**config.mk**
```make
export PLATFORM = asap7
export DESIGN_NAME = fixed_stream_join
export DESIGN_NICKNAME = d
export VERILOG_FILES = /design/src/rtl/fixed_stream_join.sv
export SDC_FILE = /design/constraint.sdc
export NUM_CORES = 1
export LEC_CHECK = 0
export BUFFER_PORTS_ARGS = -buffer_cell BUFx2_ASAP7_75t_R
export CAP_MARGIN = 10
export CORE_UTILIZATION = 60
export CORNER = BC
export DETAILED_ROUTE_END_ITERATION = 10
export PLACE_DENSITY_LB_ADDON = 0.08
export SETUP_SLACK_MARGIN = 20.0
export SYNTH_ARGS = -nofsm -noshare
export SYNTH_HDL_FRONTEND = slang
export SYNTH_SLANG_ARGS = --single-unit
```
**constraint.sdc**
```tcl
# times in ps, capacitances in fF
create_clock -name clk -period 460 [get_ports clk]
set_clock_uncertainty 15 [all_clocks]
set_input_delay 23 -clock clk [delete_from_list [all_inputs] [get_ports clk]]
set_output_delay 23 -clock clk [all_outputs]
set_load 1 [all_outputs]
```
**src/rtl/fixed_stream_join.sv**
```systemverilog
`default_nettype none
// =============================================================================
// Module  : fixed_stream_join
// Brief   : Pairs two valid/ready operand streams through per-channel FIFOs
//           into one registered {A,B} output slot with a merged last flag.
//           Optional macro JOIN_LAST_CHECK_EN enables the sticky A/B last check.
// Revision: 1.0 - initial release
// =============================================================================
module fixed_stream_join #(
  parameter int WI1   = 4,
  parameter int WF1   = 8,
  parameter int WI2   = 3,
  parameter int WF2   = 5,
  parameter int DEPTH = 4,
  parameter int CNT_W = 16
) (
  input  logic                 clk,
  input  logic                 reset,
  input  logic [WI1+WF1-1:0]   A_data,
  input  logic                 A_valid,
  output logic                 A_ready,
  input  logic                 A_last,
  input  logic [WI2+WF2-1:0]   B_data,
  input  logic                 B_valid,
  output logic                 B_ready,
  input  logic                 B_last,
  output logic [WI1+WF1-1:0]   P_a_data,
  output logic [WI2+WF2-1:0]   P_b_data,
  output logic                 P_valid,
  input  logic                 P_ready,
  output logic                 P_last,
  output logic [CNT_W-1:0]     pair_count,
  output logic                 last_mismatch
);

  localparam int              C_AW      = (DEPTH > 1) ? $clog2(DEPTH) : 1;
  localparam int              C_WA      = WI1 + WF1;
  localparam int              C_WB      = WI2 + WF2;
  localparam logic [C_AW:0]   C_FULL    = (C_AW + 1)'(DEPTH);
  localparam logic [CNT_W-1:0] C_CNT_MAX = '1;

  // Each FIFO entry is {last, data}
  logic [C_WA:0]   r_a_mem [DEPTH];
  logic [C_AW-1:0] r_a_wp, r_a_rp;
  logic [C_AW:0]   r_a_cnt;
  logic [C_WB:0]   r_b_mem [DEPTH];
  logic [C_AW-1:0] r_b_wp, r_b_rp;
  logic [C_AW:0]   r_b_cnt;

  logic          w_a_push, w_b_push, w_load, w_p_fire;
  logic [C_WA:0] w_a_head;
  logic [C_WB:0] w_b_head;

  assign A_ready  = !reset && (r_a_cnt != C_FULL);
  assign B_ready  = !reset && (r_b_cnt != C_FULL);
  assign w_a_push = A_valid && A_ready;
  assign w_b_push = B_valid && B_ready;
  assign w_a_head = r_a_mem[r_a_rp];
  assign w_b_head = r_b_mem[r_b_rp];
  assign w_p_fire = P_valid && P_ready;
  // Counts only reflect last cycle's pushes, so there is no bypass path.
  assign w_load   = (r_a_cnt != '0) && (r_b_cnt != '0) && (!P_valid || P_ready);

  always_ff @(posedge clk) begin
    if (w_a_push) r_a_mem[r_a_wp] <= {A_last, A_data};
    if (w_b_push) r_b_mem[r_b_wp] <= {B_last, B_data};
  end

  always_ff @(posedge clk) begin
    if (reset) begin
      r_a_wp  <= '0;
      r_a_rp  <= '0;
      r_a_cnt <= '0;
      r_b_wp  <= '0;
      r_b_rp  <= '0;
      r_b_cnt <= '0;
    end else begin
      if (w_a_push) r_a_wp <= r_a_wp + C_AW'(1);
      if (w_b_push) r_b_wp <= r_b_wp + C_AW'(1);
      if (w_load) begin
        r_a_rp <= r_a_rp + C_AW'(1);
        r_b_rp <= r_b_rp + C_AW'(1);
      end
      case ({w_a_push, w_load})
        2'b10:   r_a_cnt <= r_a_cnt + (C_AW + 1)'(1);
        2'b01:   r_a_cnt <= r_a_cnt - (C_AW + 1)'(1);
        default: r_a_cnt <= r_a_cnt;
      endcase
      case ({w_b_push, w_load})
        2'b10:   r_b_cnt <= r_b_cnt + (C_AW + 1)'(1);
        2'b01:   r_b_cnt <= r_b_cnt - (C_AW + 1)'(1);
        default: r_b_cnt <= r_b_cnt;
      endcase
    end
  end

  always_ff @(posedge clk) begin
    if (reset) begin
      P_valid  <= 1'b0;
      P_a_data <= '0;
      P_b_data <= '0;
      P_last   <= 1'b0;
    end else if (w_load) begin
      P_valid  <= 1'b1;
      P_a_data <= w_a_head[C_WA-1:0];
      P_b_data <= w_b_head[C_WB-1:0];
      P_last   <= w_a_head[C_WA] | w_b_head[C_WB];
    end else if (w_p_fire) begin
      P_valid  <= 1'b0;
    end
  end

  always_ff @(posedge clk) begin
    if (reset) begin
      pair_count <= '0;
    end else if (w_p_fire) begin
      if (P_last)
        pair_count <= '0;
      else if (pair_count != C_CNT_MAX)
        pair_count <= pair_count + CNT_W'(1);
    end
  end

`ifdef JOIN_LAST_CHECK_EN
  always_ff @(posedge clk) begin
    if (reset)
      last_mismatch <= 1'b0;
    else if (w_load && (w_a_head[C_WA] != w_b_head[C_WB]))
      last_mismatch <= 1'b1;
  end
`else
  assign last_mismatch = 1'b0;
`endif

endmodule
`default_nettype wire

```
; ---- Word-level counts from Yosys, hierarchy flattened
; Memory sizes are Yosys's and may differ from the RTL's. A register that Yosys moved wholly into a read port is not among the register bits.
; Cells that the tools add are included.
[word_totals]
word_cells = 61
latch_bits = 0
romBits = 0
regBits = 52
in_bits = 27
output_inout_bits = 41
ramBits = 88
mem_count = 2
[memory_table]
columns = name, depth, width, rd, rd_clocked_by_memory_dff, write_ports, line_no
row1 = r_a_mem, 4, 13, 1, 1, 1, 43  ; logic [C_WA:0] r_a_mem [DEPTH];
row2 = r_b_mem, 4, 9, 1, 1, 1, 46  ; logic [C_WB:0] r_b_mem [DEPTH];
[op_classes]
mux = 14
n_reduce_logical = 17
div_mod_pow = 0
shift = 0
n_bitwise = 1
add_sub_neg = 9
n_eq_ne = 7
magnitude_cmp = 0
mul = 0
[ops]
columns = cell, n
row1 = 16-bit 2-to-1 mux, 2
row2 = "16-bit by 1-bit adder with 16-bit output, second input constant", 1
row3 = "16-bit inequality test, second input constant", 1
row4 = 3-bit one-hot mux with 2 select lines, 2
row5 = "2-bit by 1-bit adder with 2-bit output, second input constant", 4
row6 = 2-bit 2-to-1 mux, 4
row7 = 2-bit nonzero test, 4
row8 = 1-bit logical AND, 7
row9 = "3-bit by 1-bit adder with 3-bit output, second input constant", 2
row10 = 1-bit 2-to-1 mux, 6
row11 = "3-bit inequality test, second input constant", 2
row12 = 3-bit nonzero test, 2
row13 = "3-bit by 1-bit subtractor with 3-bit output, second input constant", 2
row14 = "2-bit by 1-bit == test with 1-bit output, second input constant", 2
row15 = "2-bit == test, second input constant", 2
row16 = 1-bit zero test, 2
row17 = 2-bit AND reduction, 1
row18 = 1-bit logical OR, 1
row19 = 1-bit OR, 1

; ---- Longest topological paths before layout
; Gate-level depths: netlist of the first run.
[depth]
word_depth = 5
mapped_depth = 9
depth_no_buf = 5

; ---- Worst setup path after synthesis of the first run
; No wires, ideal clock.
[synth_timing]
kind = register to register
from = register pair_count[7]
to = register pair_count[14]
setup_time_ps = 14.9
synth_period_minus_slack_ps = 228.8
path_stages_with_launch = 8
arrival_ps = 198.8
required_time_ps = 430.1
slack_ps = 231.2
n_path_buf = 2
path_cell_list = DFFHQNx1 -> BUFx6f -> OR4x1 -> OR5x1 -> BUFx3 -> OR5x1 -> XNOR2x1 -> AND2x4
[synth_between]
elab_chain_len = 3
word_cells_on_any_way = 6
classes_between = 1 x add/sub / 1 x eq/ne / 2 x mux / 2 x reduce/logical
[synth_rtl]
columns = item, line_no
row1 = start: declaration, 32  ; output logic [CNT_W-1:0] pair_count,
row2 = start signal: assignment, 120  ; pair_count <= pair_count + CNT_W'(1);
row3 = 16-bit by 1-bit adder with 16-bit output or 16-bit inequality test (tied branches), "120, 119"
row4 = 16-bit 2-to-1 mux or 2-bit nonzero test (tied branches), -
row5 = 16-bit 2-to-1 mux or 2-bit AND reduction (tied branches), -
; Parallel ways exist; a longest one is shown, timed or not. The select of a mux whose other input is x is not followed.
; A chain may end at the register's enable or synchronous reset.

; ---- Worst setup path after layout of the first run
[layout_timing]
from = register r_a_cnt[1]
to = memory r_a_mem[0][6] in the netlist's numbering
[layout_between]
elab_chain_len = 5
[layout_rtl]
columns = item, line_no
row1 = start: declaration, 45  ; logic [C_AW:0] r_a_cnt;
row2 = start signal: assignment, 85  ; 2'b10: r_a_cnt <= r_a_cnt + (C_AW + 1)'(1);
row3 = start signal: assignment, 86  ; 2'b01: r_a_cnt <= r_a_cnt - (C_AW + 1)'(1);
row4 = start signal: assignment, 87  ; default: r_a_cnt <= r_a_cnt;
row5 = 3-bit inequality test, 54  ; assign A_ready = !reset && (r_a_cnt != C_FULL);
row6 = 1-bit logical AND, 54
row7 = 1-bit logical AND, 56  ; assign w_a_push = A_valid && A_ready;
row8 = 1-bit 2-to-1 mux, 65  ; if (w_a_push) r_a_mem[r_a_wp] <= {A_last, A_data};
row9 = 1-bit 2-to-1 mux (not written as such), 65
row10 = end: declaration, 43
; No other way between the ends.

==> results of run 1 <==
## cell families after synthesis
logic type,share of synthesized area [%]
simple gates,22.6
flops,44.6
compound gates,23.1
xor+xnor,2.23
buf+inv,7.47
other cells,0.0465
## flip-flops by register name, summed over array words and instances (netlist names), named ones only
name	cells
P_b_data	8
r_a_cnt	3
r_b_rp	2
r_b_wp	2
P_a_data	12
pair_count	16
r_a_mem	52
r_b_cnt	3
r_a_rp	2
P_valid	1
P_last	1
r_b_mem	36
r_a_wp	2
## power by group through the flow
stage | clock network, uW | logic, uW | registers [uW]
3_5_place_dp | 0 | 493 | 809
2_1_floorplan | 0 | 443 | 780
3_3_place_gp | 0 | 486 | 808
6_report | 533 | 542 | 795
5_1_grt | 550 | 568 | 803
4_1_cts | 535 | 540 | 795
## worst max-delay path, cell delays in order, from the launching register on
cell      delay, ps
DFFHQNx1         49
NAND2x1          21
OA211x2          50
AND3x1           94
NOR2x1           20
AO21x1           20
BUFx2            14
## worst max-delay path by stage
stage / from / endpoint / slack, ps / cells past startpoint
after global placement: flip-flop / P_last / 178 / 4
after detailed placement: flip-flop / P_last / 176 / 4
after CTS: r_a_cnt[1] / r_a_mem[0][6] / 167 / 6
after floorplan: pair_count[7] / pair_count[14] / 231 / 7
final: r_a_cnt[1] / r_a_mem[0][6] / 165 / 6
after global routing: r_a_cnt[1] / r_a_mem[0][5] / 156 / 6
## area by class of cell
type,count,area (sq um)
multi-input combinational,441,45.1
inverter,75,3.28
timing repair buffer,184,13.4
clock inverter,4,0.321
clock buffer,28,5.63
tap,92,2.68
fill,778,42.5
sequential,144,42.0
tie,1,0.0437
## layer usage
| metal | track usage (%) | wire [um] | vias to the layer above | share of wire (%) |
|---|---|---|---|---|
| M1 | - | - | 2726 | - |
| M4 | 2.95 | 132 | 75 | 7.3 |
| M3 | 23.1 | 926 | 370 | 51 |
| M2 | 22.6 | 686 | 3602 | 38 |
| M6 | 0 | 0 | 0 | 0 |
| M7 | 0 | 0 | - | 0 |
| M5 | 3.88 | 68 | 0 | 3.8 |
## cells in the mapped netlist (2+ instances only)
cell type  instances  area (sq um)
OR3x1             34          2.97
BUFx3              7         0.612
AOI211x1          24          4.20
XNOR2x2           12          1.92
NAND3x1            2         0.321
INVx1             75          3.28
BUFx2             41          2.99
AOI21x1            5         0.583
NOR2x1            50          4.37
OAI21x1            9          1.05
OA21x2            33          3.37
OA211x2           50          5.83
OR2x2              3         0.262
DFFHQNx1         144          42.0
AND4x1            24          2.45
AND5x1             2         0.233
AND2x2            35          3.06
AO21x1            72          6.30
OR4x1              7         0.714
NAND2x1           53          4.64
OR5x1              3         0.350
AND3x1            18          1.57
## metrics by stage
stage,hold slack [ps],utilization [%]
floorplan,11.1,-
detailed placement,21.8,63.3
CTS,0.0725,72.5
global route,0.576,72.6
finish,2.38,72.6
global placement,21.4,63.3
## cell usage in the layout (no fill, tap or decap), types with 5 or more instances in the layout
cell / count
OR4x1: 7
OR3x1: 34
AND3x1: 18
NOR2x1: 50
NAND2x1: 53
AND4x1: 24
INVx1: 75
AND2x2: 35
DFFHQNx1: 144
BUFx2: 183
BUFx10: 16
BUFx12: 6
AOI211x1: 24
OAI21x1: 9
XNOR2x2: 12
OA21x2: 33
OA211x2: 50
AO21x1: 72
AOI21x1: 5
==> metrics.txt, run 1 <==
Synth cell types=29; worst r2r path cells=6; Final Setup Violations=0; post-cts gate resize count=0; placed cell count=821; number of max-cap violations=0; Worst Path Required=roughly 500 ps; dpl ws=176 ps; switching part of the total power=between 20% and 30%; combinational power share=29.0%; worst-skew pair later-pin latency=61 ps; ys flop type=DFFHQNx1; H-tree levels=4; Pint=1360 uW; # port buffers=66; Final Power=~1900 uW; ANT nets after route=0; status=finished clean; hold_buf cts=115; Flop pwr share=a little over two fifths; Slew @ Worst Pin=183 ps; Die ar.=~210 sq um; Final Cell Area=112 sq um; max_slew headroom=a little over two fifths; GRT Resource Usage Total=10.8%; die height=14.5 um; num ports=68; Post-CTS Setup Bufs=0; Layout Area Growth over Synthesis=19.5%; global route overflow=0; layout net count=891; vias=slightly below 7000; Hold Path Class=in -> reg; Period minus WS final=295 ps; first-pass GRT wire length=roughly 3000 um; Reg clk slew, reported paths=11 ps; Clock Power Share=around 28%; CP Capture Type=flip-flop; drt wl/cell=1.87 um; Via density=around 7.0; core box area=155 sq um; largest net degree at the start of global routing=about 40; RePlAce Congestion=0.552; CTS tree=built; Hold Path Depth=5; diode count=0; HP Start=B_data[7]; Post-Route WL=1810 um; DR DRC count=0; Iter 0 DRT Violations=167; vias in the first global route=6610; RR Endpoint=r_a_mem[0][6]; Static Leak=0.0694 uW; total CTS buffers=17; Mapped Area=~94 sq um; cell area power density=16600 nW/um^2; Post-DP Area=slightly below 100 sq um; FF-to-FF setup slack=165 ps; Post-DP HPWL=1120 um; startpoint types=flip-flop; Finished Layout Cells=969; Starting Density=60.8%; first-pass iteration count of the detailed router=4; share of post-route cells with drive strength above 1=approximately 40%; NetSw=514 uW; YS warnings=1; Worst VDD drop=4.29 mV; Syn Area/Cell=0.133 sq um; Final Hold Fails=0; Row Count=46; Crit Path Class=reg -> reg; Final TNS setup=0 ps; fin. max-slew vios=0; critical path peak fanout=26; asr flop ratio synth=0%; RSZ-0062 raised after global routing=no; syn nets=between 700 and 800; sequential share of the synthesized area=44.6%; Worst EP arrival=336 ps; fmax=3390 MHz; final setup margin=165 ps; count of state elements after synthesis=144; clock sinks=144; clk root buf=BUFx4; Worst Hold End=r_b_mem[0][7]; clk buf depth=2; final worst-path cycle share=64.2%; launch point of the worst reg-to-reg path=r_a_cnt[1]; cell count after synthesis=710; die width=14.5 um
Power figures use the tool's default switching activity.
==> run 2: changes to the inputs <==
CORE_UTILIZATION = 54   (was 60)
clock period = 260 ps   (was 460 ps; I/O delays follow)
==> run 2 against run 1 <==
Compared with the run above: maximum frequency increased by 27%; register-to-register slack got worse by 140 ps; sequential share of layout area decreased by 0.62 points; worst hold slack got worse by 1.2 ps; wire length increased by 1.7%; via count increased by 1.0%; global-route usage decreased by 0.84 points; setup slack got worse by 140 ps; combinational power increased by 83%; final area increased by 1.7%; sequential power increased by 74%; critical path depth increased by 1; critical path type unchanged; largest cell class unchanged; highest routed layer unchanged.
==> metrics.txt, run 2 (synthesized netlist as in run 1, its figures left out) <==
status=finished clean; final setup margin=27.1 ps; Post-DP HPWL=1150 um; Most flops, register=r_a_mem; ANT nets after route=0; Via density=6.84; max reg flops=52; Starting Density=55.1%; CTS tree=built; Worst VDD drop=between 7 and 8 mV; Final Setup Violations=0; Worst EP arrival=275 ps; Final Cell Area=114 sq um; total CTS buffers=17; first-pass GRT wire length=3010 um; Post-DP Area=99.7 sq um; Final TNS setup=0 ps; Crit Path Class=reg -> reg; critical path peak fanout=26; commonest non-fill, non-tap cell in the layout=BUFx2; DR DRC count=0; Row Count=48; Static Leak=roughly 0.071 uW; number of max-cap violations=0; Die ar.=between 200 and 250 sq um; max incr delay on CP=49 ps; CP bufs+invs=2; Period minus WS final=233 ps; diode count=0; startpoint types=flip-flop; layout net count=918; core box area=171 sq um; first-pass iteration count of the detailed router=4; max_slew headroom=about two thirds; Iter 0 DRT Violations=between 150 and 200; drt wl/cell=1.84 um; cell area power density=~28000 nW/um^2; Slowest cell on crit path=DFFHQNx1; # port buffers=66; Hold Path Class=in -> reg; die width=15.2 um; GRT Resource Usage Total=9.98%; clock sinks=144; most frequent cells in the layout=BUFx2 (194), DFFHQNx1 (144), INVx1 (75); clk root buf=BUFx4; vias=~7000; H-tree levels=4; vias in the first global route=around 6600; fin. max-slew vios=0; die height=15.2 um; Worst Path Required=302 ps; largest net degree at the start of global routing=40; num ports=68; Layout Area Growth over Synthesis=21.5%; fmax=4290 MHz; share of post-route cells with drive strength above 1=42.0%; RePlAce Congestion=0.538; final worst-path cycle share=between 80% and 90%; global route overflow=0; worst-skew pair later-pin latency=63 ps; Post-Route WL=1840 um; worst-path cell chain=NAND2x1, OA211x2, AND3x1, BUFx3, NOR2x1, AO21x1, BUFx2; dpl ws=21.1 ps; Slew @ Worst Pin=110 ps; Final Hold Fails=0; Layout fillers=862; largest registers=r_a_mem (52), r_b_mem (36), pair_count (16); clk buf depth=2; Reg clk slew, reported paths=12 ps; CP Capture Type=flip-flop; RSZ-0062 raised after global routing=no; CP delay by family, top=compound AO/OA/AOI/OAI gates
## run 2: cell types whose count changed in the layout (fill, tap and decap cells not counted), sizes merged
cell | previous run | this run
CKINVDC | 0 | 1
INV | 79 | 80
BUF | 212 | 237
## run 2: report_power, final
group	internal, uW	total [uW]	leakage, uW	switching [uW]
sequential	1230	1380	0.0224	147
clock	508	845	0.00475	338
combinational	567	992	0.0441	425
total	2300	3210	0.0712	910
## run 2: tightest hold or removal path, cell delays in order
cell and delay [ps]:
BUFx2 11, BUFx2 12, BUFx2 12, BUFx2 12, BUFx2 15, AO21x1 15
## run 2: cell type report
cell class / instances / area (sq um) / area share (%)
clock inverters: 6 / 0.685 / 0.599
clock buffers: 26 / 4.77 / 4.17
tie cells: 1 / 0.0437 / 0.0382
flip-flops and latches: 144 / 42.0 / 36.7
inverters: 75 / 3.28 / 2.87
repair buffers: 211 / 15.7 / 13.7
well taps: 96 / 2.80 / 2.45
multi-input cells: 441 / 45.1 / 39.4
## run 2: timing repair
action | 4_1_cts | 5_1_grt
setup endpoints to repair | 0 | 3
setup buffers | 0 | 0
endpoints found under the hold margin | 114 | 5
hold buffers | 122 | 4
resized for setup | 0 | 1
## run 2: worst paths after layout
check                start       endpoint  slack [ps]  depth (start not counted)
max reg2reg     r_a_cnt[1]  r_a_mem[0][6]          27                          7
max             r_a_cnt[1]  r_a_mem[0][6]          27                          7
min reg2reg  r_b_mem[0][8]  r_b_mem[0][8]          21                          1
min              B_data[3]  r_b_mem[0][3]           1                          6
## run 2: per-stage QoR
stage | instances | total power [uW] | util [%] | hold WS (ps)
final | 1000 | 3210 | 67.0 | 1.17
after global routing | 1000 | 3310 | 67.0 | 0.658
after CTS | 996 | 3220 | 66.8 | 0.0409
after detailed placement | 842 | 2310 | 58.4 | 17.7
after global placement | 842 | 2310 | 58.4 | 17.3
after floorplan | 710 | 2160 | - | 1.10
## run 2: layer usage
metal	vias up	global-route usage [%]	routed length, um
M3	325	22.0	962
M5	0	2.02	36
M2	3699	21.1	707
M1	2780	-	-
M7	-	0	0
M4	40	3.11	138
M6	0	0	0
